`config.mk`:
```
export PLATFORM = asap7
export DESIGN_NAME = serial_frame_tx_flat
export DESIGN_NICKNAME = d
export VERILOG_FILES = /design/src/rtl/serial_pkg.sv /design/src/rtl/serial_frame_tx_if.sv /design/src/rtl/serial_bit_timer.sv /design/src/rtl/serial_frame_tx.sv /design/src/flat_wrapper.sv
export SDC_FILE = /design/constraint.sdc
export NUM_CORES = 1
export LEC_CHECK = 0
export ABC_CLOCK_PERIOD_IN_PS = 240
export BUFFER_PORTS_ARGS = -buffer_cell BUFx2_ASAP7_75t_R
export CORE_MARGIN = 0.75
export CORE_UTILIZATION = 48
export CORNER = TC
export DETAILED_ROUTE_END_ITERATION = 10
export GPL_ROUTABILITY_DRIVEN = 0
export GPL_TIMING_DRIVEN = 0
export PLACE_DENSITY = 0.76
export SYNTH_ARGS = -nofsm -noshare
export SYNTH_HDL_FRONTEND = slang
export SYNTH_SLANG_ARGS = --single-unit
```
`constraint.sdc`:
```
# times in ps, capacitances in fF
create_clock -name clk -period 240 [get_ports clk]
set_clock_uncertainty 20 [all_clocks]
set_input_delay 36 -clock clk [delete_from_list [all_inputs] [get_ports clk]]
set_output_delay 36 -clock clk [all_outputs]
set_load 1 [all_outputs]
```
`src/rtl/serial_pkg.sv`:
```
// Shared types and line levels for the serial frame transmitter and its matching receiver.
package serial_pkg;

   typedef enum logic [2:0] {
      IDLE,
      START,
      DATA,
      PARITY,
      STOP
   } state_t;

   localparam logic LINE_IDLE   = 1'b1;
   localparam logic START_LEVEL = 1'b0;
   localparam logic STOP_LEVEL  = 1'b1;

endpackage

```
`src/rtl/serial_frame_tx_if.sv`:
```
// Word handshake into the serial frame transmitter: the producer is the master, the transmitter the slave.
interface serial_frame_tx_if #(
   parameter int DATA_W = 8
) ();

   logic [DATA_W-1:0] din;
   logic              din_valid;
   logic              din_ready;

   modport master (output din, output din_valid, input din_ready);
   modport slave  (input din, input din_valid, output din_ready);

endinterface

```
`src/rtl/serial_bit_timer.sv`:
```
// Bit-period timer: counts 0..CLKS_PER_BIT-1 and flags the last cycle of each period.
module serial_bit_timer #(
   parameter int CLKS_PER_BIT = 4
) (
   input  logic clk,
   input  logic rst,
   input  logic clear,
   output logic bit_end
);

   localparam int CW = (CLKS_PER_BIT > 1) ? $clog2(CLKS_PER_BIT) : 1;
   localparam logic [CW-1:0] LAST = CW'(CLKS_PER_BIT - 1);

   logic [CW-1:0] cnt;

   assign bit_end = (cnt == LAST);

   // NOTE: sequential state uses non-blocking assignments so every flop samples pre-edge values.
   always_ff @(posedge clk or posedge rst) begin
      if (rst) begin
         cnt <= '0;
      end else if (clear || bit_end) begin
         cnt <= '0;
      end else begin
         cnt <= cnt + 1'b1;
      end
   end

endmodule

```
`src/rtl/serial_frame_tx.sv`:
```
// Parallel-to-serial frame transmitter: start, DATA_W bits LSB first, optional parity, stop.
// Build option: define SERIAL_TX_PARITY_EN to insert an even-parity bit between data and stop.
module serial_frame_tx
   import serial_pkg::*;
#(
   parameter int DATA_W       = 8,
   parameter int CLKS_PER_BIT = 4
) (
   input  logic                    clk,
   input  logic                    rst,
   serial_frame_tx_if.slave        in_if,
   output logic                    tx,
   output logic                    busy,
   output logic                    done
);

   localparam int BW = (DATA_W > 1) ? $clog2(DATA_W) : 1;
   localparam logic [BW-1:0] LAST_BIT = BW'(DATA_W - 1);

   state_t            state_q, state_d;
   logic [DATA_W-1:0] shift_q, shift_d;
   logic [BW-1:0]     bit_cnt_q, bit_cnt_d;
   logic              tx_d;
   logic              bit_end;
`ifdef SERIAL_TX_PARITY_EN
   logic              parity_q, parity_d;
`endif

   serial_bit_timer #(
      .CLKS_PER_BIT(CLKS_PER_BIT)
   ) u_timer (
      .clk     (clk),
      .rst     (rst),
      .clear   (state_q == IDLE),
      .bit_end (bit_end)
   );

   assign in_if.din_ready = (state_q == IDLE);
   assign busy            = (state_q != IDLE);

   // NOTE: every signal written here gets a default first, so no path can infer a latch.
   always_comb begin
      state_d   = state_q;
      shift_d   = shift_q;
      bit_cnt_d = bit_cnt_q;
      done      = 1'b0;
`ifdef SERIAL_TX_PARITY_EN
      parity_d  = parity_q;
`endif
      unique case (state_q)
         IDLE: begin
            if (in_if.din_valid) begin
               state_d  = START;
               shift_d  = in_if.din;
`ifdef SERIAL_TX_PARITY_EN
               parity_d = ^in_if.din;
`endif
            end
         end
         START: begin
            if (bit_end) state_d = DATA;
         end
         DATA: begin
            if (bit_end) begin
               shift_d = shift_q >> 1;
               if (bit_cnt_q == LAST_BIT) begin
                  bit_cnt_d = '0;
`ifdef SERIAL_TX_PARITY_EN
                  state_d   = PARITY;
`else
                  state_d   = STOP;
`endif
               end else begin
                  bit_cnt_d = bit_cnt_q + 1'b1;
               end
            end
         end
`ifdef SERIAL_TX_PARITY_EN
         PARITY: begin
            if (bit_end) state_d = STOP;
         end
`endif
         STOP: begin
            done = bit_end;
            if (bit_end) state_d = IDLE;
         end
         default: state_d = IDLE;
      endcase

      // Line level follows the state being entered so tx comes straight off a flop.
      tx_d = LINE_IDLE;
      unique case (state_d)
         START:   tx_d = START_LEVEL;
         DATA:    tx_d = shift_d[0];
`ifdef SERIAL_TX_PARITY_EN
         PARITY:  tx_d = parity_d;
`endif
         STOP:    tx_d = STOP_LEVEL;
         default: tx_d = LINE_IDLE;
      endcase
   end

   always_ff @(posedge clk or posedge rst) begin
      if (rst) begin
         state_q   <= IDLE;
         shift_q   <= '0;
         bit_cnt_q <= '0;
         tx        <= LINE_IDLE;
`ifdef SERIAL_TX_PARITY_EN
         parity_q  <= 1'b0;
`endif
      end else begin
         state_q   <= state_d;
         shift_q   <= shift_d;
         bit_cnt_q <= bit_cnt_d;
         tx        <= tx_d;
`ifdef SERIAL_TX_PARITY_EN
         parity_q  <= parity_d;
`endif
      end
   end

endmodule

```
`src/flat_wrapper.sv`:
```
// flat-port wrapper written by rule: the top's interface ports become plain ports
module serial_frame_tx_flat import serial_pkg::*;
#(
   parameter int DATA_W       = 8,
   parameter int CLKS_PER_BIT = 4
)
  (clk, rst, tx, busy, done, in_if_din, in_if_din_valid, in_if_din_ready);
  serial_frame_tx_if #(.DATA_W(DATA_W)) in_if_i ();
  input  logic clk;
  input  logic rst;
  output logic tx;
  output logic busy;
  output logic done;
  input wire logic [$bits(in_if_i.din)-1:0] in_if_din;
  input wire logic [$bits(in_if_i.din_valid)-1:0] in_if_din_valid;
  output wire logic [$bits(in_if_i.din_ready)-1:0] in_if_din_ready;
  assign in_if_i.din = in_if_din;
  assign in_if_i.din_valid = in_if_din_valid;
  assign in_if_din_ready = in_if_i.din_ready;
  serial_frame_tx #(.DATA_W(DATA_W), .CLKS_PER_BIT(CLKS_PER_BIT)) u_core (.clk(clk), .rst(rst), .in_if(in_if_i), .tx(tx), .busy(busy), .done(done));
endmodule
```
`asap7_excerpts/config.mk`:
```
# Excerpt of asap7/config.mk
# A value set with ?= is a default, which the design's own settings replace.
export DONT_USE_CELLS          = *x1p*_ASAP7* *xp*_ASAP7*
export DONT_USE_CELLS          += SDF* ICG*
export MIN_ROUTING_LAYER       ?= M2
export MIN_CLK_ROUTING_LAYER   ?= M4
export MAX_ROUTING_LAYER       ?= M7
```
`asap7_excerpts/tech.lef`:
```
# Excerpt of asap7/lef/asap7_tech_1x_201209.lef
LAYER M1
  TYPE ROUTING ;
  DIRECTION VERTICAL ;
  PITCH 0.036 ;
  WIDTH 0.018 ;
END M1
LAYER M2
  TYPE ROUTING ;
  DIRECTION HORIZONTAL ;
  WIDTH 0.018 ;
  PITCH 0.045 0.036 ;
END M2
LAYER M3
  TYPE ROUTING ;
  DIRECTION VERTICAL ;
  PITCH 0.036 ;
  WIDTH 0.018 ;
END M3
LAYER M4
  TYPE ROUTING ;
  DIRECTION HORIZONTAL ;
  PITCH 0.048 ;
  WIDTH 0.024 ;
END M4
LAYER M5
  TYPE ROUTING ;
  DIRECTION VERTICAL ;
  PITCH 0.048 ;
  WIDTH 0.024 ;
END M5
LAYER M6
  TYPE ROUTING ;
  DIRECTION HORIZONTAL ;
  PITCH 0.064 ;
  WIDTH 0.032 ;
END M6
LAYER M7
  TYPE ROUTING ;
  DIRECTION VERTICAL ;
  PITCH 0.064 ;
  WIDTH 0.032 ;
  TYPE ROUTING ;
  DIRECTION VERTICAL ;
END M7
# Excerpt of asap7/lef/asap7sc7p5t_28_R_1x_220121a.lef
SITE asap7sc7p5t
  CLASS CORE ;
  SIZE 0.054 BY 0.270 ;
END asap7sc7p5t
```
`asap7_excerpts/setRC.tcl`:
```
# Excerpt of asap7/setRC.tcl
# kohm/um and fF/um, for estimates until the routed wires are extracted.
set_layer_rc -layer M2 -resistance 4.62311E-02 -capacitance 1.84542E-01
set_layer_rc -layer M3 -resistance 3.63251E-02 -capacitance 1.53955E-01
set_layer_rc -layer M4 -resistance 2.03083E-02 -capacitance 1.89434E-01
set_layer_rc -layer M5 -resistance 1.93005E-02 -capacitance 1.71593E-01
set_layer_rc -layer M6 -resistance 1.18619E-02 -capacitance 1.76146E-01
set_layer_rc -layer M7 -resistance 1.25311E-02 -capacitance 1.47030E-01
set_wire_rc -signal -resistance 3.23151E-02 -capacitance 1.73323E-01
set_wire_rc -clock -resistance 5.13971E-02 -capacitance 1.44549E-01
```
`asap7_excerpts/cells.lib`:
```
/* Parts of the Liberty data used for synthesis and timing (excerpt, values as in the source). It
   holds, for a selection of cell families, the type with the most instances after synthesis (run
   1). It also covers part of the worst setup path after layout (run 1). Some of that path's arcs
   have their delay table, with only the index points near the path's slews and loads. Further
   tables are examples, with their first few index points only. Units and nominal conditions, the
   same in each file, are given once. Other cells, attributes and tables are omitted. */
/* asap7/lib/NLDM/asap7sc7p5t_INVBUF_RVT_TT_nldm_220122.lib.gz */
library (asap7sc7p5t_INVBUF_RVT_TT_nldm_211120) {
  delay_model : table_lookup;
  capacitive_load_unit (1,ff);
  leakage_power_unit : "1pW";
  time_unit : "1ps";
  voltage_unit : "1V";
  nom_temperature : 25;
  nom_voltage : 0.7;
  operating_conditions (PVT_0P7V_25C) {
    process : 1;
    temperature : 25;
    voltage : 0.7;
  }
  lu_table_template (delay_template_7x7_x1) {
    variable_1 : input_net_transition;
    variable_2 : total_output_net_capacitance;
  }
  cell (BUFx3_ASAP7_75t_R) {
    area : 0.08748;
    pin (Y) {
      direction : output;
      function : "A";
      max_capacitance : 92.16;
      timing () {
        related_pin : "A";
        timing_sense : positive_unate;
        timing_type : combinational;
        cell_fall (delay_template_7x7_x1) {
          index_1 ("5, 10, 20, 40");
          index_2 ("1.44, 2.88, 5.76");
          values ( \
            "16.6395, 18.8667, 22.6254", \
            "18.3329, 20.5664, 24.3236", \
            "22.0225, 24.2364, 27.9728", \
            "28.2286, 30.5576, 34.4179" \
          );
        }
      }
    }
    pin (A) {
      direction : input;
      capacitance : 0.62959;
    }
  }
  cell (INVx1_ASAP7_75t_R) {
    area : 0.04374;
    leakage_power () {
      value : 51.1588;
    }
    pin (Y) {
      direction : output;
      function : "!A";
      max_capacitance : 46.08;
    }
    pin (A) {
      direction : input;
      capacitance : 0.619928;
    }
  }
  cell (INVx2_ASAP7_75t_R) {
    area : 0.05832;
    pin (Y) {
      direction : output;
      function : "!A";
      max_capacitance : 92.16;
      timing () {
        related_pin : "A";
        timing_sense : negative_unate;
        timing_type : combinational;
        cell_fall (delay_template_7x7_x1) {
          index_1 ("10, 20, 40, 80");
          index_2 ("1.44, 2.88");
          values ( \
            "7.30973, 9.83937", \
            "9.59509, 12.9774", \
            "12.5998, 17.2747", \
            "16.4394, 22.9061" \
          );
        }
      }
    }
    pin (A) {
      direction : input;
      capacitance : 1.19281;
    }
  }
}
/* asap7/lib/NLDM/asap7sc7p5t_SEQ_RVT_TT_nldm_220123.lib */
library (asap7sc7p5t_SEQ_RVT_TT_nldm_220123) {
  lu_table_template (delay_template_7x7) {
    variable_1 : input_net_transition;
    variable_2 : total_output_net_capacitance;
  }
  power_lut_template (passive_power_template_7x1) {
    variable_1 : input_transition_time;
  }
  cell (DFFASRHQNx1_ASAP7_75t_R) {
    area : 0.37908;
    leakage_power () {
      value : 288.555;
    }
    pin (QN) {
      direction : output;
      function : "IQN";
      max_capacitance : 46.08;
      timing () {
        related_pin : "CLK";
        timing_sense : non_unate;
        timing_type : rising_edge;
        cell_fall (delay_template_7x7) {
          index_1 ("10, 20, 40, 80");
          index_2 ("1.44, 2.88");
          values ( \
            "59.8579, 68.9454", \
            "63.2169, 72.3062", \
            "68.8819, 77.9739", \
            "77.1001, 86.1947" \
          );
        }
      }
    }
    pin (CLK) {
      direction : input;
      capacitance : 0.462899;
      internal_power () {
        when : "(!D * !RESETN * !SETN * !QN)";
        rise_power (passive_power_template_7x1) {
          index_1 ("5, 10, 20");
          values ( \
            "0.267014, 0.264108, 0.259228" \
          );
        }
      }
    }
    pin (D) {
      direction : input;
      capacitance : 0.561679;
    }
    pin (RESETN) {
      direction : input;
      capacitance : 0.73979;
    }
    pin (SETN) {
      direction : input;
      capacitance : 1.07945;
    }
    ff (IQN,IQNN) {
      clear : "!SETN";
      clocked_on : "CLK";
      next_state : "!D";
      preset : "!RESETN";
    }
  }
}
/* asap7/lib/NLDM/asap7sc7p5t_SIMPLE_RVT_TT_nldm_211120.lib.gz */
library (asap7sc7p5t_SIMPLE_RVT_TT_nldm_211120) {
  lu_table_template (delay_template_7x7_x1) {
    variable_1 : input_net_transition;
    variable_2 : total_output_net_capacitance;
  }
  power_lut_template (power_template_7x7_x1) {
    variable_1 : input_transition_time;
    variable_2 : total_output_net_capacitance;
  }
  cell (AND2x4_ASAP7_75t_R) {
    area : 0.1458;
    pin (Y) {
      direction : output;
      function : "(A * B)";
      max_capacitance : 184.32;
      timing () {
        related_pin : "B";
        timing_sense : positive_unate;
        timing_type : combinational;
        cell_fall (delay_template_7x7_x1) {
          index_1 ("10, 20");
          index_2 ("2.88, 5.76, 11.52");
          values ( \
            "19.9531, 23.0185, 28.2811", \
            "23.5853, 26.6441, 31.7598" \
          );
        }
      }
    }
    pin (A) {
      direction : input;
      capacitance : 1.02282;
    }
    pin (B) {
      direction : input;
      capacitance : 0.986417;
    }
  }
  cell (NAND2x2_ASAP7_75t_R) {
    area : 0.1458;
    pin (Y) {
      direction : output;
      function : "(!A) + (!B)";
      max_capacitance : 92.16;
      timing () {
        related_pin : "B";
        timing_sense : negative_unate;
        timing_type : combinational;
        cell_rise (delay_template_7x7_x1) {
          index_1 ("5, 10, 20");
          index_2 ("1.44, 2.88, 5.76");
          values ( \
            "8.55846, 11.6375, 17.5814", \
            "10.295, 13.3457, 19.2224", \
            "13.4508, 16.9193, 22.8014" \
          );
        }
      }
    }
    pin (A) {
      direction : input;
      capacitance : 1.92205;
    }
    pin (B) {
      direction : input;
      capacitance : 2.03952;
    }
  }
  cell (NOR2x1_ASAP7_75t_R) {
    area : 0.08748;
    leakage_power () {
      value : 82.0628;
    }
    pin (Y) {
      direction : output;
      function : "(!A * !B)";
      max_capacitance : 46.08;
      internal_power () {
        related_pin : "B";
        rise_power (power_template_7x7_x1) {
          index_1 ("5, 10, 20");
          index_2 ("0.72, 1.44");
          values ( \
            "0.228081, 0.232551", \
            "0.22085, 0.227728", \
            "0.215885, 0.21955" \
          );
        }
      }
    }
    pin (A) {
      direction : input;
      capacitance : 1.00136;
    }
    pin (B) {
      direction : input;
      capacitance : 1.01718;
    }
  }
}
```
## After elaboration in Yosys (flattened, before gate mapping)

Cells that the tools add are included.

| storage, ports and cells | value |
|---|---|
| bits in registers | 17 |
| latch bits | 0 |
| memory bits (writable) | 0 |
| ROM bits | 0 |
| word-level logic and storage cells | 36 |
| memories | 0 |

| operators by class | value |
|---|---|
| add/subtract/negate cells | 2 |
| multiply operators | 0 |
| divide/modulo/power cells | 0 |
| magnitude comparators | 0 |
| equality and inequality tests | 9 |
| shifts and indexed selects | 0 |
| muxes and demuxes | 13 |
| bitwise logic cells | 0 |
| reduce and logical (&&, ||, !) cells | 6 |

Operators by type and width:

| kind | count |
|---|---|
| $mux W3 | 6 |
| $mux W8 | 2 |
| $pmux W8 S2 | 1 |
| $pmux W3 S4 | 1 |
| $eq A3 B1 Y1 const B | 2 |
| $eq A3 B2 Y1 const B | 2 |
| $eq A3 B3 Y1 const B | 2 |
| $add A3 B1 Y3 const B | 1 |
| $logic_not A3 Y1 | 1 |
| $reduce_and A3 Y1 | 1 |
| $reduce_bool A3 Y1 | 1 |
| $add A2 B1 Y2 const B | 1 |
| $eq A2 B2 Y1 const B | 1 |
| $mux W2 | 1 |
| $ne A2 B1 Y1 const B | 1 |
| $ne A2 B2 Y1 const B | 1 |
| $pmux W1 S2 | 1 |
| $reduce_and A2 Y1 | 1 |
| $reduce_bool A2 Y1 | 1 |
| $logic_or A1 B1 Y1 | 1 |
| $mux W1 | 1 |

## Longest topological paths before layout

Gate-level depths: netlist (run 1).

| logic depth | value |
|---|---|
| word-level depth | 6 |
| gate-level depth with buffers | 6 |
| mapped depth without buffers | 4 |

## Cells and area by module

From an unflattened synthesis (run 1), not the netlist that was laid out.

| unflattened totals | value |
|---|---|
| cells, all modules | 87 |
| area, all modules | 13.341 µm² |

Modules (own cells, without submodules):

| module | instances | cells each | area each (µm²) | seq. area each (µm²) |
|---|---|---|---|---|
| serial_frame_tx | 1 | 78 | 11.956 | 5.686 |
| serial_bit_timer | 1 | 9 | 1.385 | 0.758 |

## Least setup slack after synthesis (run 1)

No wires, ideal clock.

| timing path | value |
|---|---|
| path kind | register to register |
| start point | register u_core.state_q[0] |
| end point | register u_core.bit_cnt_q[2] |
| setup time | 18.9 ps |
| arrival time | 237.4 ps |
| data required time | 201.1 ps |
| setup slack | -36.2 ps |
| cell stages (with the launch flop) | 6 |
| period minus slack after synthesis | 276.2 ps |
| cell sequence | DFFASRHQNx1 > INVx3 > OR5x1 > BUFx6f > OR3x1 > XOR2x2 |

| between the ends | value |
|---|---|
| word-level cells in the longest chain between the ends | 2 |

Ends and longest elaborated chain:

| what | RTL line | text |
|---|---|---|
| start: declaration | serial_frame_tx.sv:20 | `state_t state_q, state_d;` |
| start signal: assignment | serial_frame_tx.sv:113 | `state_q <= state_d;` |
| $eq A3 B2 Y1 | serial_frame_tx.sv:50 | `unique case (state_q)` |
| $reduce_and A2 Y1 (no line) | - |  |
| end signal: assignment | serial_frame_tx.sv:115 | `bit_cnt_q <= bit_cnt_d;` |
| end: declaration | serial_frame_tx.sv:22 | `logic [BW-1:0] bit_cnt_q, bit_cnt_d;` |

Every way passes these cells.
A chain may end at the register's enable or synchronous reset.

## Worst setup path in the final report (run 1)

| timing path | value |
|---|---|
| start point | register u_core.state_q[2] |
| end point | output port in_if_din_ready |

| between the ends | value |
|---|---|
| word-level cells in the longest chain between the ends | 1 |

Ends and longest elaborated chain:

| what | RTL line | text |
|---|---|---|
| $logic_not A3 Y1 | serial_frame_tx.sv:38 | `assign in_if.din_ready = (state_q == IDLE);` |
| end: declaration | flat_wrapper.sv:16 | `output wire logic [$bits(in_if_i.din_ready)-1:0] in_if_din_ready;` |

Every way passes these cells.

## Use of the excerpt's cells after synthesis (run 1)

Cells by type:

| library cell | count | total area (µm²) |
|---|---|---|
| DFFASRHQNx1 | 17 | 6.444 |
| INVx1 | 13 | 0.569 |
| NOR2x1 | 9 | 0.787 |
| AND2x4 | 2 | 0.292 |
| BUFx3 | 1 | 0.087 |
| other types (20) | 42 | 4.811 |
| total | 84 | 12.991 |

## Worst setup path after layout (run 1), arc by arc

With extracted wires. A load is pins plus wire; the timer also models wire resistance, so a delay can differ from the table's value at that load.

| launch | value |
|---|---|
| path kind | register to output |
| launch clock arrival | 44.2 ps |

Arcs:

| library cell | timing arc | edge in and out | wire delay to the input (ps) | input slew (ps) | load capacitance (fF) | arc delay (ps) | arrival at the output (ps) |
|---|---|---|---|---|---|---|---|
| DFFASRHQNx1 | CLK -> QN | rise -> fall | 0.0 | 29.1 | 2.48 | 72.2 | 116.3 |
| BUFx3 | A -> Y | fall -> fall | 0.4 | 36.1 | 2.06 | 27.9 | 144.7 |
| AND2x4 | B -> Y | fall -> fall | 0.2 | 10.4 | 2.97 | 20.1 | 165.0 |
| NAND2x2 | B -> Y | fall -> rise | 0.3 | 11.5 | 2.98 | 13.8 | 179.1 |
| INVx2 | A -> Y | rise -> fall | 0.6 | 20.6 | 1.47 | 9.7 | 189.4 |
| BUFx3 | A -> Y | fall -> fall | 0.1 | 10.1 | 1.14 | 17.9 | 207.4 |

| at the end point | value |
|---|---|
| arrival time | 207.5 ps |
| data required time | 184.0 ps |
| setup slack | -23.5 ps |

==> results of run 1 <==
critical path: stages, from the launching register on:
cell                     delay [ps]
DFFASRHQNx1_ASAP7_75t_R          72
BUFx3_ASAP7_75t_R                28
AND2x4_ASAP7_75t_R               20
NAND2x2_ASAP7_75t_R              14
INVx2_ASAP7_75t_R                10
BUFx3_ASAP7_75t_R                18
path summary, 6_finish.rpt:
check                      slack [ps]                          start                         endpoint  depth (start not counted)
max                               -23    u_core.state_q[2]$_DFF_PP0_                  in_if_din_ready                          5
min                               0.8                            rst    u_core.shift_q[3]$_DFFE_PP0P_                          2
max reg2reg                       -23    u_core.state_q[0]$_DFF_PP0_  u_core.bit_cnt_q[2]$_DFFE_PP0P_                          4
min reg2reg                        53  u_core.shift_q[7]$_DFFE_PP0P_    u_core.shift_q[7]$_DFFE_PP0P_                          2
max in group asynchronous         134                            rst              u_core.tx$_DFF_PP1_                          2
min in group clk                    7                   in_if_din[7]    u_core.shift_q[7]$_DFFE_PP0P_                          3
layer usage:
metal	global-route usage (%)	vias up
M7	0	-
M4	1.66	13
M5	2.74	0
M6	0	0
M1	-	380
M2	16.6	553
M3	16.2	48
synth_stat cells:
library cell,n
TIEHIx1_ASAP7_75t_R,1
XOR2x2_ASAP7_75t_R,2
OR5x1_ASAP7_75t_R,2
OR3x1_ASAP7_75t_R,4
AO21x1_ASAP7_75t_R,2
OA21x2_ASAP7_75t_R,1
OAI21x1_ASAP7_75t_R,3
AND3x1_ASAP7_75t_R,1
INVx3_ASAP7_75t_R,1
XNOR2x2_ASAP7_75t_R,1
AO221x1_ASAP7_75t_R,6
DFFASRHQNx1_ASAP7_75t_R,17
AO33x2_ASAP7_75t_R,1
INVx1_ASAP7_75t_R,13
AND2x4_ASAP7_75t_R,2
AOI211x1_ASAP7_75t_R,1
AND4x1_ASAP7_75t_R,4
AOI21x1_ASAP7_75t_R,1
AND2x2_ASAP7_75t_R,4
OA211x2_ASAP7_75t_R,1
NOR2x1_ASAP7_75t_R,9
BUFx6f_ASAP7_75t_R,3
AO32x1_ASAP7_75t_R,1
BUFx3_ASAP7_75t_R,1
NAND2x1_ASAP7_75t_R,2
area by class of cell:
type	count	area [um2]	area share (%)
Buffer	1	0.146	0.805
Clock buffer	4	0.292	1.61
Inverter	14	0.656	3.62
Multi-Input combinational cell	48	5.39	29.8
Sequential cell	17	6.44	35.6
Tap cell	38	1.11	6.11
Tie cell	17	0.744	4.10
Timing Repair Buffer	38	3.34	18.4
state kept, by name, indices dropped and copies added, names as in the netlist:
register	flops
u_core.u_timer.cnt	2
u_core.shift_q	8
u_core.state_q	3
u_core.tx	1
u_core.bit_cnt_q	3
layout by cell type (no fill, tap or decap), drive strengths merged, types with 2 or more instances in the layout:
| cell | n |
|---|---|
| BUF | 43 |
| OR3 | 4 |
| INV | 14 |
| AO21 | 2 |
| NOR2 | 9 |
| DFFASRHQN | 17 |
| OAI21 | 3 |
| AND2 | 6 |
| XOR2 | 2 |
| AO221 | 6 |
| OR5 | 2 |
| AND4 | 4 |
| NAND2 | 2 |
| TIEHI | 17 |
cells by family (layout without fill, tap and decap cells):
| family | after synthesis | count (layout) | share of synthesized area (%) |
|---|---|---|---|
| XOR/XNOR | 3 | 3 | 3.70 |
| buffers and inverters | 18 | 57 | 8.98 |
| flip-flops | 17 | 17 | 49.6 |
| AO/OA/AOI/OAI | 17 | 17 | 16.7 |
| AND/OR/NAND/NOR | 28 | 28 | 20.7 |
| other | 1 | 17 | 0.337 |
what timing repair did:
action,CTS,global route
endpoints found under the hold margin,7,0
gates resized for setup,7,0
setup buffers,13,3
setup endpoints to repair,14,15
hold buffers,8,0
pin swaps,10,4
per-stage QoR:
stage	power (uW)	instances	hold WS, ps	setup WS, ps
after floorplan	307	100	26.1	-36.2
after global placement	331	152	43.9	-45.0
after detailed placement	335	152	43.9	-47.8
after CTS	412	175	2.05	-25.2
after global routing	437	177	4.18	-28.8
final	420	177	0.820	-23.5
power by group through the flow:
stage	combinational, uW	sequential [uW]	clock [uW]
3_3_place_gp	165	165	0
3_5_place_dp	168	167	0
2_1_floorplan	145	161	0
5_1_grt	232	159	45.9
4_1_cts	213	156	43.1
6_report	221	157	42.5
==> impl_metrics.sql, run 1 <==
INSERT INTO impl_metrics (metric_group, metric, value, unit) VALUES
('power', 'pwr-share-seq', '37.3', '%'),
('die', 'ios', '15', ''),
('synthesis', 'syn-mean-instance-area', '0.155', 'um2'),
('critical_path', 'cp.arrival', '207', 'ps'),
('job', 'maxCapViolCount', '0', ''),
('critical_path', 'critical_path_required', '184', 'ps'),
('die', 'core_area', '26.6', 'um2'),
('synthesis', 'post_synthesis_cell_count', '84', ''),
('die', 'start_util', '48.8', '%'),
('synthesis', 'yosys.area.top_type', 'DFFASRHQNx1_ASAP7_75t_R', ''),
('cells_and_area', 'syn_to_final_growth', '39.5', '%'),
('synthesis', 'netlist.area_leader.share', '49.6', '%'),
('cells_and_area', 'final_layout_size_suffix_gt1_share', '41.7', '%'),
('power', 'switching_share', '36.1', '%'),
('timing', 'timing.final.max_slew_violations', '0', ''),
('clock_tree', 'cts.htree.levels', '1', ''),
('placed_design', 'post_detailed_placement_half_perimeter_wirelength', '159', 'um'),
('grt', 'grt_pass1_vias', '1023', ''),
('die', 'die-width', '6.70', 'um'),
('clock_tree', 'numCtsBuffers', '3', ''),
('critical_path', 'start_kind', 'register', ''),
('outcome', 'violations', 'negative setup slack', ''),
('clock_tree', 'cts_root_buffer', 'BUFx2_ASAP7_75t_R', ''),
('synthesis', 'ys_warn_count', '1', ''),
('hold_path', 'worst_hold_path_type', 'input pin to async pin', ''),
('timing', 'timing.slew.headroom', '54.4', '%'),
('routing', 'detail_route.vias_per_cell', '5.62', ''),
('synthesis', 'ys_seq_area_share', '49.6', '%'),
('routing', 'routed_length_on_m2', '92', 'um'),
('cells_and_area', 'fin_util', '68.1', '%'),
('grt', 'largest_net_degree_at_the_start_of_global_routing', '18', ''),
('synthesis', 'synth.area.top_cells', 'DFFASRHQNx1_ASAP7_75t_R 50%, AO221x1_ASAP7_75t_R 6.7%, NOR2x1_ASAP7_75t_R 6.1%, INVx1_ASAP7_75t_R 4.4%, BUFx6f_ASAP7_75t_R 3.4%', ''),
('routing', 'drt_iter0_markers', '23', ''),
('timing', 'period_minus_slack', '263', 'ps'),
('routing', 'top_signal_layer_used', 'M5', ''),
('timing', 'min_period_over_period', '110', '%'),
('clock_tree', 'worst_setup_hold_path_clk_slew', '29', 'ps'),
('power', 'internal_power', '268', 'uW'),
('timing', 'max_clock_freq', '3.80', 'GHz'),
('clock_tree', 'cts.sinks', '17', ''),
('synthesis', 'synth_cell_types', '25', ''),
('routing', 'm3RoutedLength', '130', 'um'),
('power', 'total_leakage_power', '0.0132', 'uW'),
('die', 'fp-row-count', '19', ''),
('grt', 'grt.total_usage', '7.61', '%'),
('routing', 'drt.antenna.violating_nets', '0', ''),
('routing', 'route.final.wire_length', '245', 'um'),
('die', 'die_area', '44.9', 'um2'),
('critical_path', 'crit_path_capture_type', 'output pin', ''),
('power', 'share_comb_of_total_power', '52.6', '%'),
('cells_and_area', 'fin_nets', '151', ''),
('routing', 'num_vias', '994', ''),
('synthesis', 'netlist_area', '13.0', 'um2'),
('placed_design', 'dpl-instance-area', '15.8', 'um2'),
('outcome', 'status', 'finished with violations', ''),
('cells_and_area', 'antenna_cells_inserted', '0', ''),
('routing', 'routed_wire_length_per_instance', '1.38', 'um'),
('power', 'power.net_switching', '152', 'uW'),
('clock_tree', 'worstSkewPairLatency', '44', 'ps'),
('timing', 'grt_setup_unrepaired', 'true', ''),
('die', 'die_y', '6.70', 'um'),
('power', 'clockPowerShare', '10.1', '%'),
('routing', 'dr_wl_m4', '15', 'um'),
('grt', 'grt_pass1_wl', '421', 'um'),
('routing', 'drt_first_pass_iters', '4', ''),
('timing', 'setup_slack', '-23.5', 'ps'),
('cells_and_area', 'fill_cells', '140', ''),
('grt', 'gr-total-overflow', '0', ''),
('routing', 'detail_route.drc_violations', '0', ''),
('cells_and_area', 'fin_area', '18.1', 'um2'),
('critical_path', 'worstPathMaxFanout', '3', ''),
('timing', 'fin_setup_tns', '-251', 'ps'),
('critical_path', 'path_class', 'register to output pin', ''),
('power', 'max-vdd-ir-drop', '8.02', 'mV'),
('clock_tree', 'clock_tree_from_tritoncts', 'done', ''),
('timing', 'slew_at_the_pin_with_the_worst_max_slew_slack', '146', 'ps'),
('placed_design', 'numPortBuffers', '14', ''),
('power', 'power-per-cell-area', '23200', 'mW/mm2'),
('timing', 'setup_violations', '15', ''),
('timing', 'final_hold_viol_count', '0', ''),
('clock_tree', 'cts_max_path_buffers', '2', ''),
('synthesis', 'yosys_register_bits', '17', '');
Note: power is estimated with default switching activity, not from simulation.
==> run 2, diff against run 1 <==
Settings changed: SETUP_SLACK_MARGIN from default to 20.0.
==> impl_metrics.sql, run 2 (synthesized netlist as in run 1, its figures left out) <==
INSERT INTO impl_metrics (metric_group, metric, value, unit) VALUES
('critical_path', 'cp_slowest_cell', 'DFFASRHQNx1_ASAP7_75t_R', ''),
('routing', 'drt.antenna.violating_nets', '0', ''),
('cells_and_area', 'antenna_cells_inserted', '0', ''),
('critical_path', 'start_kind', 'register', ''),
('cells_and_area', 'fin_area', '18.8', 'um2'),
('critical_path', 'path_class', 'register to register', ''),
('critical_path', 'critical_path.startpoint', 'u_core.state_q[0]$_DFF_PP0_', ''),
('routing', 'detail_route.vias_per_cell', '5.66', ''),
('timing', 'max_clock_freq', '3.65', 'GHz'),
('timing', 'grt_setup_unrepaired', 'true', ''),
('power', 'max-vdd-ir-drop', '8.08', 'mV'),
('die', 'start_util', '48.8', '%'),
('clock_tree', 'worstSkewPairLatency', '45', 'ps'),
('clock_tree', 'clock_tree_from_tritoncts', 'done', ''),
('routing', 'routed_wire_length_per_instance', '1.45', 'um'),
('cells_and_area', 'fill_cells', '141', ''),
('critical_path', 'cp.arrival', '283', 'ps'),
('clock_tree', 'worst_setup_hold_path_clk_slew', '29', 'ps'),
('critical_path', 'crit_buf_inv', '2', ''),
('critical_path', 'crit_chain', 'INVx3 > OR5x1 > BUFx6f > OR3x1 > XOR2x2', ''),
('cells_and_area', 'most_frequent_standard_cell_in_the_layout_excluding_fill_and_tap_cells', 'BUFx2_ASAP7_75t_R', ''),
('routing', 'detail_route.drc_violations', '0', ''),
('outcome', 'status', 'finished with violations', ''),
('cells_and_area', 'reg.largest.list', 'u_core.shift_q: 8 flops, u_core.bit_cnt_q: 3 flops, u_core.state_q: 3 flops', ''),
('cells_and_area', 'fin_nets', '154', ''),
('grt', 'grt_pass1_vias', '1024', ''),
('routing', 'route.final.wire_length', '261', 'um'),
('power', 'switching_share', '35.8', '%'),
('power', 'share_comb_of_total_power', '54.2', '%'),
('cells_and_area', 'largest_register_ffs', '8', ''),
('clock_tree', 'cts.htree.levels', '1', ''),
('routing', 'num_vias', '1018', ''),
('clock_tree', 'cts_root_buffer', 'BUFx2_ASAP7_75t_R', ''),
('critical_path', 'critical_path.reg2reg.startpoint', 'u_core.state_q[0]$_DFF_PP0_', ''),
('job', 'maxCapViolCount', '0', ''),
('cells_and_area', 'syn_to_final_growth', '44.4', '%'),
('outcome', 'violations', 'negative setup slack', ''),
('power', 'clockPowerShare', '9.8', '%'),
('timing', 'fin_hold_ws', '0.532', 'ps'),
('critical_path', 'top_family_by_delay_on_critical_path', 'flip-flops', ''),
('timing', 'slew_at_the_pin_with_the_worst_max_slew_slack', '145', 'ps'),
('cells_and_area', 'final_layout_size_suffix_gt1_share', '43.0', '%'),
('power', 'power-per-cell-area', '23300', 'mW/mm2'),
('clock_tree', 'numCtsBuffers', '3', ''),
('hold_path', 'worst_hold_path_type', 'input pin to async pin', ''),
('timing', 'timing.slew.headroom', '54.6', '%'),
('timing', 'period_minus_slack', '274', 'ps'),
('grt', 'grt_pass1_wl', '425', 'um'),
('placed_design', 'numPortBuffers', '14', ''),
('cells_and_area', 'max_flop_register', 'u_core.shift_q', ''),
('timing', 'fin_setup_tns', '-361', 'ps'),
('routing', 'drt_first_pass_iters', '3', ''),
('routing', 'dr_wl_m4', '19', 'um'),
('critical_path', 'critical_path_required', '249', 'ps'),
('clock_tree', 'cts.sinks', '17', ''),
('die', 'die-width', '6.70', 'um'),
('placed_design', 'post_detailed_placement_half_perimeter_wirelength', '159', 'um'),
('power', 'total_leakage_power', '0.0149', 'uW'),
('grt', 'gr-total-overflow', '0', ''),
('clock_tree', 'cts_max_path_buffers', '2', ''),
('timing', 'setup_slack', '-33.9', 'ps'),
('power', 'internal_power', '281', 'uW'),
('routing', 'routed_length_on_m2', '92', 'um'),
('timing', 'timing.final.max_slew_violations', '0', ''),
('critical_path', 'crit_path_capture_type', 'register', ''),
('die', 'fp-row-count', '19', ''),
('timing', 'final_hold_viol_count', '0', ''),
('power', 'pwr-share-seq', '36.0', '%'),
('die', 'core_area', '26.6', 'um2'),
('grt', 'largest_net_degree_at_the_start_of_global_routing', '18', ''),
('critical_path', 'crit_path_max_incr_delay', '85', 'ps'),
('grt', 'grt.total_usage', '7.72', '%'),
('timing', 'setup_violations', '15', ''),
('die', 'ios', '15', ''),
('power', 'power.net_switching', '157', 'uW'),
('cells_and_area', 'most-common-layout-cells', '23 x BUFx2_ASAP7_75t_R, 17 x DFFASRHQNx1_ASAP7_75t_R, 17 x TIEHIx1_ASAP7_75t_R', ''),
('timing', 'min_period_over_period', '114', '%'),
('die', 'die_y', '6.70', 'um'),
('placed_design', 'dpl-instance-area', '15.8', 'um2'),
('routing', 'drt_iter0_markers', '18', ''),
('routing', 'top_signal_layer_used', 'M5', ''),
('critical_path', 'worstPathMaxFanout', '4', ''),
('die', 'die_area', '44.9', 'um2'),
('routing', 'm3RoutedLength', '143', 'um');
run 2: changes by cell type in the layout (fill, tap and decap cells not counted), sizes merged:
cell / change
BUF: +3
run 2: metrics by stage:
step / cells / power, uW / utilization (%) / setup WS (ps)
after floorplan: 100 / 307 / - / -36.2
after global placement: 152 / 331 / 59.5 / -45.0
after detailed placement: 152 / 335 / 59.5 / -47.8
after CTS: 176 / 423 / 68.5 / -25.2
after global routing: 180 / 455 / 70.6 / -39.1
final: 180 / 438 / 70.6 / -33.9
run 2: per-layer routing:
layer,global-route usage (%),up-vias
M1,-,386
M2,16.8,561
M3,16.5,58
M4,1.66,13
M5,2.74,0
M6,0,0
M7,0,-
run 2: power groups by stage:
| stage | combinational, uW | sequential, uW | clock [uW] |
|---|---|---|---|
| 3_3_place_gp | 165 | 165 | 0 |
| 2_1_floorplan | 145 | 161 | 0 |
| 4_1_cts | 224 | 156 | 43.1 |
| 5_1_grt | 249 | 160 | 46.3 |
| 3_5_place_dp | 168 | 167 | 0 |
| 6_report | 237 | 158 | 42.9 |
run 2: layout make-up:
class / count / area (um2) / share of cell area, %
flip-flops and latches: 17 / 6.44 / 34.3
inverters: 14 / 0.656 / 3.50
plain buffers: 4 / 0.525 / 2.80
tie cells: 17 / 0.744 / 3.96
clock buffers: 4 / 0.292 / 1.55
multi-input cells: 48 / 5.45 / 29.1
well taps: 38 / 1.11 / 5.91
repair buffers: 38 / 3.54 / 18.9
run 2: worst paths after layout:
| kind | end | slack, ps | cells past startpoint |
|---|---|---|---|
| setup reg to reg | u_core.bit_cnt_q[2]$_DFFE_PP0P_ | -34 | 5 |
| hold / removal | u_core.bit_cnt_q[2]$_DFFE_PP0P_ | 0.5 | 2 |
| max in group asynchronous | u_core.tx$_DFF_PP1_ | 134 | 2 |
| min in group clk | u_core.shift_q[7]$_DFFE_PP0P_ | 6 | 3 |
| hold reg to reg | u_core.shift_q[7]$_DFFE_PP0P_ | 53 | 2 |
| setup / recovery | u_core.bit_cnt_q[2]$_DFFE_PP0P_ | -34 | 5 |
run 2: repair_timing:
action                     4_1_cts  5_1_grt
gates resized for setup          8        5
hold endpoints to repair         7        0
hold buffers                     8        0
pin swaps                       10        4
setup buffers                   12        3
gates cloned                     0        1
setup endpoints to repair       14       16
==> run 3, diff against run 2 <==
--- a/config.mk
+++ b/config.mk
@@ -7,3 +7,3 @@
 export LEC_CHECK = 0
-export ABC_CLOCK_PERIOD_IN_PS = 240
+export ABC_CLOCK_PERIOD_IN_PS = 340
 export BUFFER_PORTS_ARGS = -buffer_cell BUFx2_ASAP7_75t_R
@@ -15,3 +15,3 @@
 export GPL_TIMING_DRIVEN = 0
-export PLACE_DENSITY = 0.76
+export PLACE_DENSITY = 0.73
 export SETUP_SLACK_MARGIN = 20.0
==> constraint.sdc (replaced) <==
# times in ps, capacitances in fF
create_clock -name clk -period 340 [get_ports clk]
set_clock_uncertainty 20 [all_clocks]
set_input_delay 34 -clock clk [delete_from_list [all_inputs] [get_ports clk]]
set_output_delay 34 -clock clk [all_outputs]
set_load 1 [all_outputs]
==> impl_metrics.sql, run 3 (synthesized netlist as in run 1, its figures left out) <==
INSERT INTO impl_metrics (metric_group, metric, value, unit) VALUES
('placed_design', 'numPortBuffers', '14', ''),
('critical_path', 'worstPathMaxFanout', '10', ''),
('die', 'start_util', '48.8', '%'),
('cells_and_area', 'finish.cell_count_without_fillers', '164', ''),
('grt', 'grt_pass1_vias', '904', ''),
('routing', 'detail_route.drc_violations', '0', ''),
('timing', 'fin_setup_tns', '0', 'ps'),
('routing', 'routed_wire_length_per_instance', '1.32', 'um'),
('timing', 'slew_at_the_pin_with_the_worst_max_slew_slack', '146', 'ps'),
('routing', 'num_vias', '937', ''),
('clock_tree', 'cts_root_buffer', 'BUFx2_ASAP7_75t_R', ''),
('cells_and_area', 'antenna_cells_inserted', '0', ''),
('cells_and_area', 'reg.largest.list', 'u_core.shift_q: 8 flops, u_core.bit_cnt_q: 3 flops, u_core.state_q: 3 flops', ''),
('job', 'maxCapViolCount', '0', ''),
('placed_design', 'post_detailed_placement_half_perimeter_wirelength', '166', 'um'),
('die', 'core_area', '26.6', 'um2'),
('cells_and_area', 'multi_input_combinational_cell_area', '5.34', 'um2'),
('timing', 'timing.slew.headroom', '54.3', '%'),
('hold_path', 'worst_hold_path_type', 'input pin to async pin', ''),
('clock_tree', 'numCtsBuffers', '3', ''),
('timing', 'period_minus_slack', '297', 'ps'),
('cells_and_area', 'fin_nets', '138', ''),
('die', 'ios', '15', ''),
('routing', 'drt.antenna.violating_nets', '0', ''),
('cells_and_area', 'syn_to_final_growth', '28.5', '%'),
('clock_tree', 'cts.htree.levels', '1', ''),
('timing', 'min_period_over_period', '87.4', '%'),
('cells_and_area', 'largest_register_ffs', '8', ''),
('power', 'total_leakage_power', '0.0106', 'uW'),
('power', 'power-per-cell-area', '16000', 'mW/mm2'),
('cells_and_area', 'seq_area', '6.44', 'um2'),
('critical_path', 'cp.arrival', '305', 'ps'),
('critical_path', 'crit_path_capture_type', 'register', ''),
('die', 'die_area', '44.9', 'um2'),
('cells_and_area', 'fill_cells', '146', ''),
('cells_and_area', 'final_layout_size_suffix_gt1_share', '34.1', '%'),
('timing', 'grt_setup_unrepaired', 'false', ''),
('die', 'die_y', '6.70', 'um'),
('placed_design', 'pre_cts_ws', '50.5', 'ps'),
('critical_path', 'start_kind', 'register', ''),
('critical_path', 'path_class', 'register to register', ''),
('routing', 'detail_route.vias_per_cell', '5.71', ''),
('clock_tree', 'clock_tree_from_tritoncts', 'done', ''),
('routing', 'drt_first_pass_iters', '4', ''),
('cells_and_area', 'most-common-layout-cells', '26 x BUFx2_ASAP7_75t_R, 17 x DFFASRHQNx1_ASAP7_75t_R, 17 x TIEHIx1_ASAP7_75t_R', ''),
('clock_tree', 'worst_setup_hold_path_clk_slew', '28', 'ps'),
('cells_and_area', 'fin_util', '62.8', '%'),
('routing', 'drt_iter0_markers', '13', ''),
('timing', 'final_hold_viol_count', '0', ''),
('routing', 'route.final.wire_length', '216', 'um'),
('critical_path', 'cp_slowest_cell', 'DFFASRHQNx1_ASAP7_75t_R', ''),
('grt', 'grt.total_usage', '6.96', '%'),
('outcome', 'status', 'finished, final reports clean', ''),
('placed_design', 'place_inst', '152', ''),
('die', 'die-width', '6.70', 'um'),
('cells_and_area', 'max_flop_register', 'u_core.shift_q', ''),
('timing', 'setup_slack', '42.8', 'ps'),
('grt', 'gr-total-overflow', '0', ''),
('die', 'fp-row-count', '19', ''),
('cells_and_area', 'most_frequent_standard_cell_in_the_layout_excluding_fill_and_tap_cells', 'BUFx2_ASAP7_75t_R', ''),
('critical_path', 'crit_path_max_incr_delay', '90', 'ps'),
('clock_tree', 'cts.sinks', '17', ''),
('grt', 'largest_net_degree_at_the_start_of_global_routing', '18', ''),
('critical_path', 'critical_path_required', '348', 'ps'),
('critical_path', 'crit_chain', 'INVx3 > OR5x1 > BUFx6f > OR3x1 > XOR2x2', ''),
('power', 'max-vdd-ir-drop', '8.31', 'mV'),
('timing', 'timing.final.max_slew_violations', '0', ''),
('grt', 'grt_pass1_wl', '381', 'um'),
('timing', 'setup_violations', '0', ''),
('timing', 'max_clock_freq', '3.36', 'GHz'),
('clock_tree', 'worstSkewPairLatency', '44', 'ps'),
('clock_tree', 'cts_max_path_buffers', '2', ''),
('clock_tree', 'cts.repair_timing.setup_buffer_count', '0', '');
==> run 3: cell count changes in the layout (fill, tap and decap cells not counted) <==
cell / before / now
INVx1_ASAP7_75t_R: 12 / 13
BUFx3_ASAP7_75t_R: 13 / 1
BUFx4f_ASAP7_75t_R: 1 / 0
BUFx12f_ASAP7_75t_R: 1 / 0
NAND2x1_ASAP7_75t_R: 1 / 2
BUFx6f_ASAP7_75t_R: 8 / 3
AND2x2_ASAP7_75t_R: 3 / 4
AND2x4_ASAP7_75t_R: 3 / 2
INVx2_ASAP7_75t_R: 1 / 0
NAND2x2_ASAP7_75t_R: 1 / 0
BUFx2_ASAP7_75t_R: 23 / 26
==> run 3: where the power goes <==
part	switching, uW	internal (uW)	total [uW]	leakage [uW]
combinational	54.7	67.6	122	0.00751
clock	17.3	12.0	29.3	0.000273
sequential	25.8	89.7	116	0.00280
==> run 3: cell type report <==
class | count | share of cell area (%)
Buffer | 4 | 3.14
Tie cell | 17 | 4.45
Multi-Input combinational cell | 48 | 32.0
Clock buffer | 4 | 1.75
Tap cell | 38 | 6.64
Timing Repair Buffer | 22 | 9.61
Sequential cell | 17 | 38.6
Inverter | 14 | 3.84
==> run 3: worst paths after layout <==
path | start | to | slack (ps) | cells past startpoint
setup / recovery | u_core.state_q[0]$_DFF_PP0_ | u_core.bit_cnt_q[2]$_DFFE_PP0P_ | 43 | 5
hold / removal | rst | u_core.shift_q[0]$_DFF_PP0_ | 0.03 | 2
setup reg to reg | u_core.state_q[0]$_DFF_PP0_ | u_core.bit_cnt_q[2]$_DFFE_PP0P_ | 43 | 5
hold reg to reg | u_core.bit_cnt_q[2]$_DFFE_PP0P_ | u_core.bit_cnt_q[2]$_DFFE_PP0P_ | 52 | 1
max in group asynchronous | rst | u_core.tx$_DFF_PP1_ | 235 | 2
min in group clk | in_if_din[5] | u_core.shift_q[5]$_DFFE_PP0P_ | 9 | 3
==> run 3: per-stage QoR <==
| step | hold WS [ps] | area, um2 | power [uW] |
|---|---|---|---|
| global placement | 42.3 | 15.8 | 234 |
| floorplan | 24.1 | 13.7 | 216 |
| finish | 0.0261 | 16.7 | 267 |
| global route | 0.576 | 16.7 | 280 |
| CTS | 1.07 | 16.7 | 269 |
| detailed placement | 42.6 | 15.8 | 237 |
==> run 3: what timing repair did <==
action	CTS	global route
hold endpoints to repair	7	0
gates resized for setup	0	0
hold buffers	8	0
==> run 3: layer usage <==
metal / track usage, % / routed length (um) / part of all wire, %
M6: 0 / 0 / 0
M4: 2.25 / 20 / 9.3
M2: 14.8 / 78 / 36
M5: 3.04 / 8 / 3.7
M7: 0 / 0 / 0
M3: 14.2 / 109 / 50
==> run 3: critical path: cells and delay by family (launching register included) <==
family,cells,cell delay (ps)
xor gates and xnor gates,1,36
buffers and inverters,2,47
DFF,1,90
and+or+nand+nor,2,86
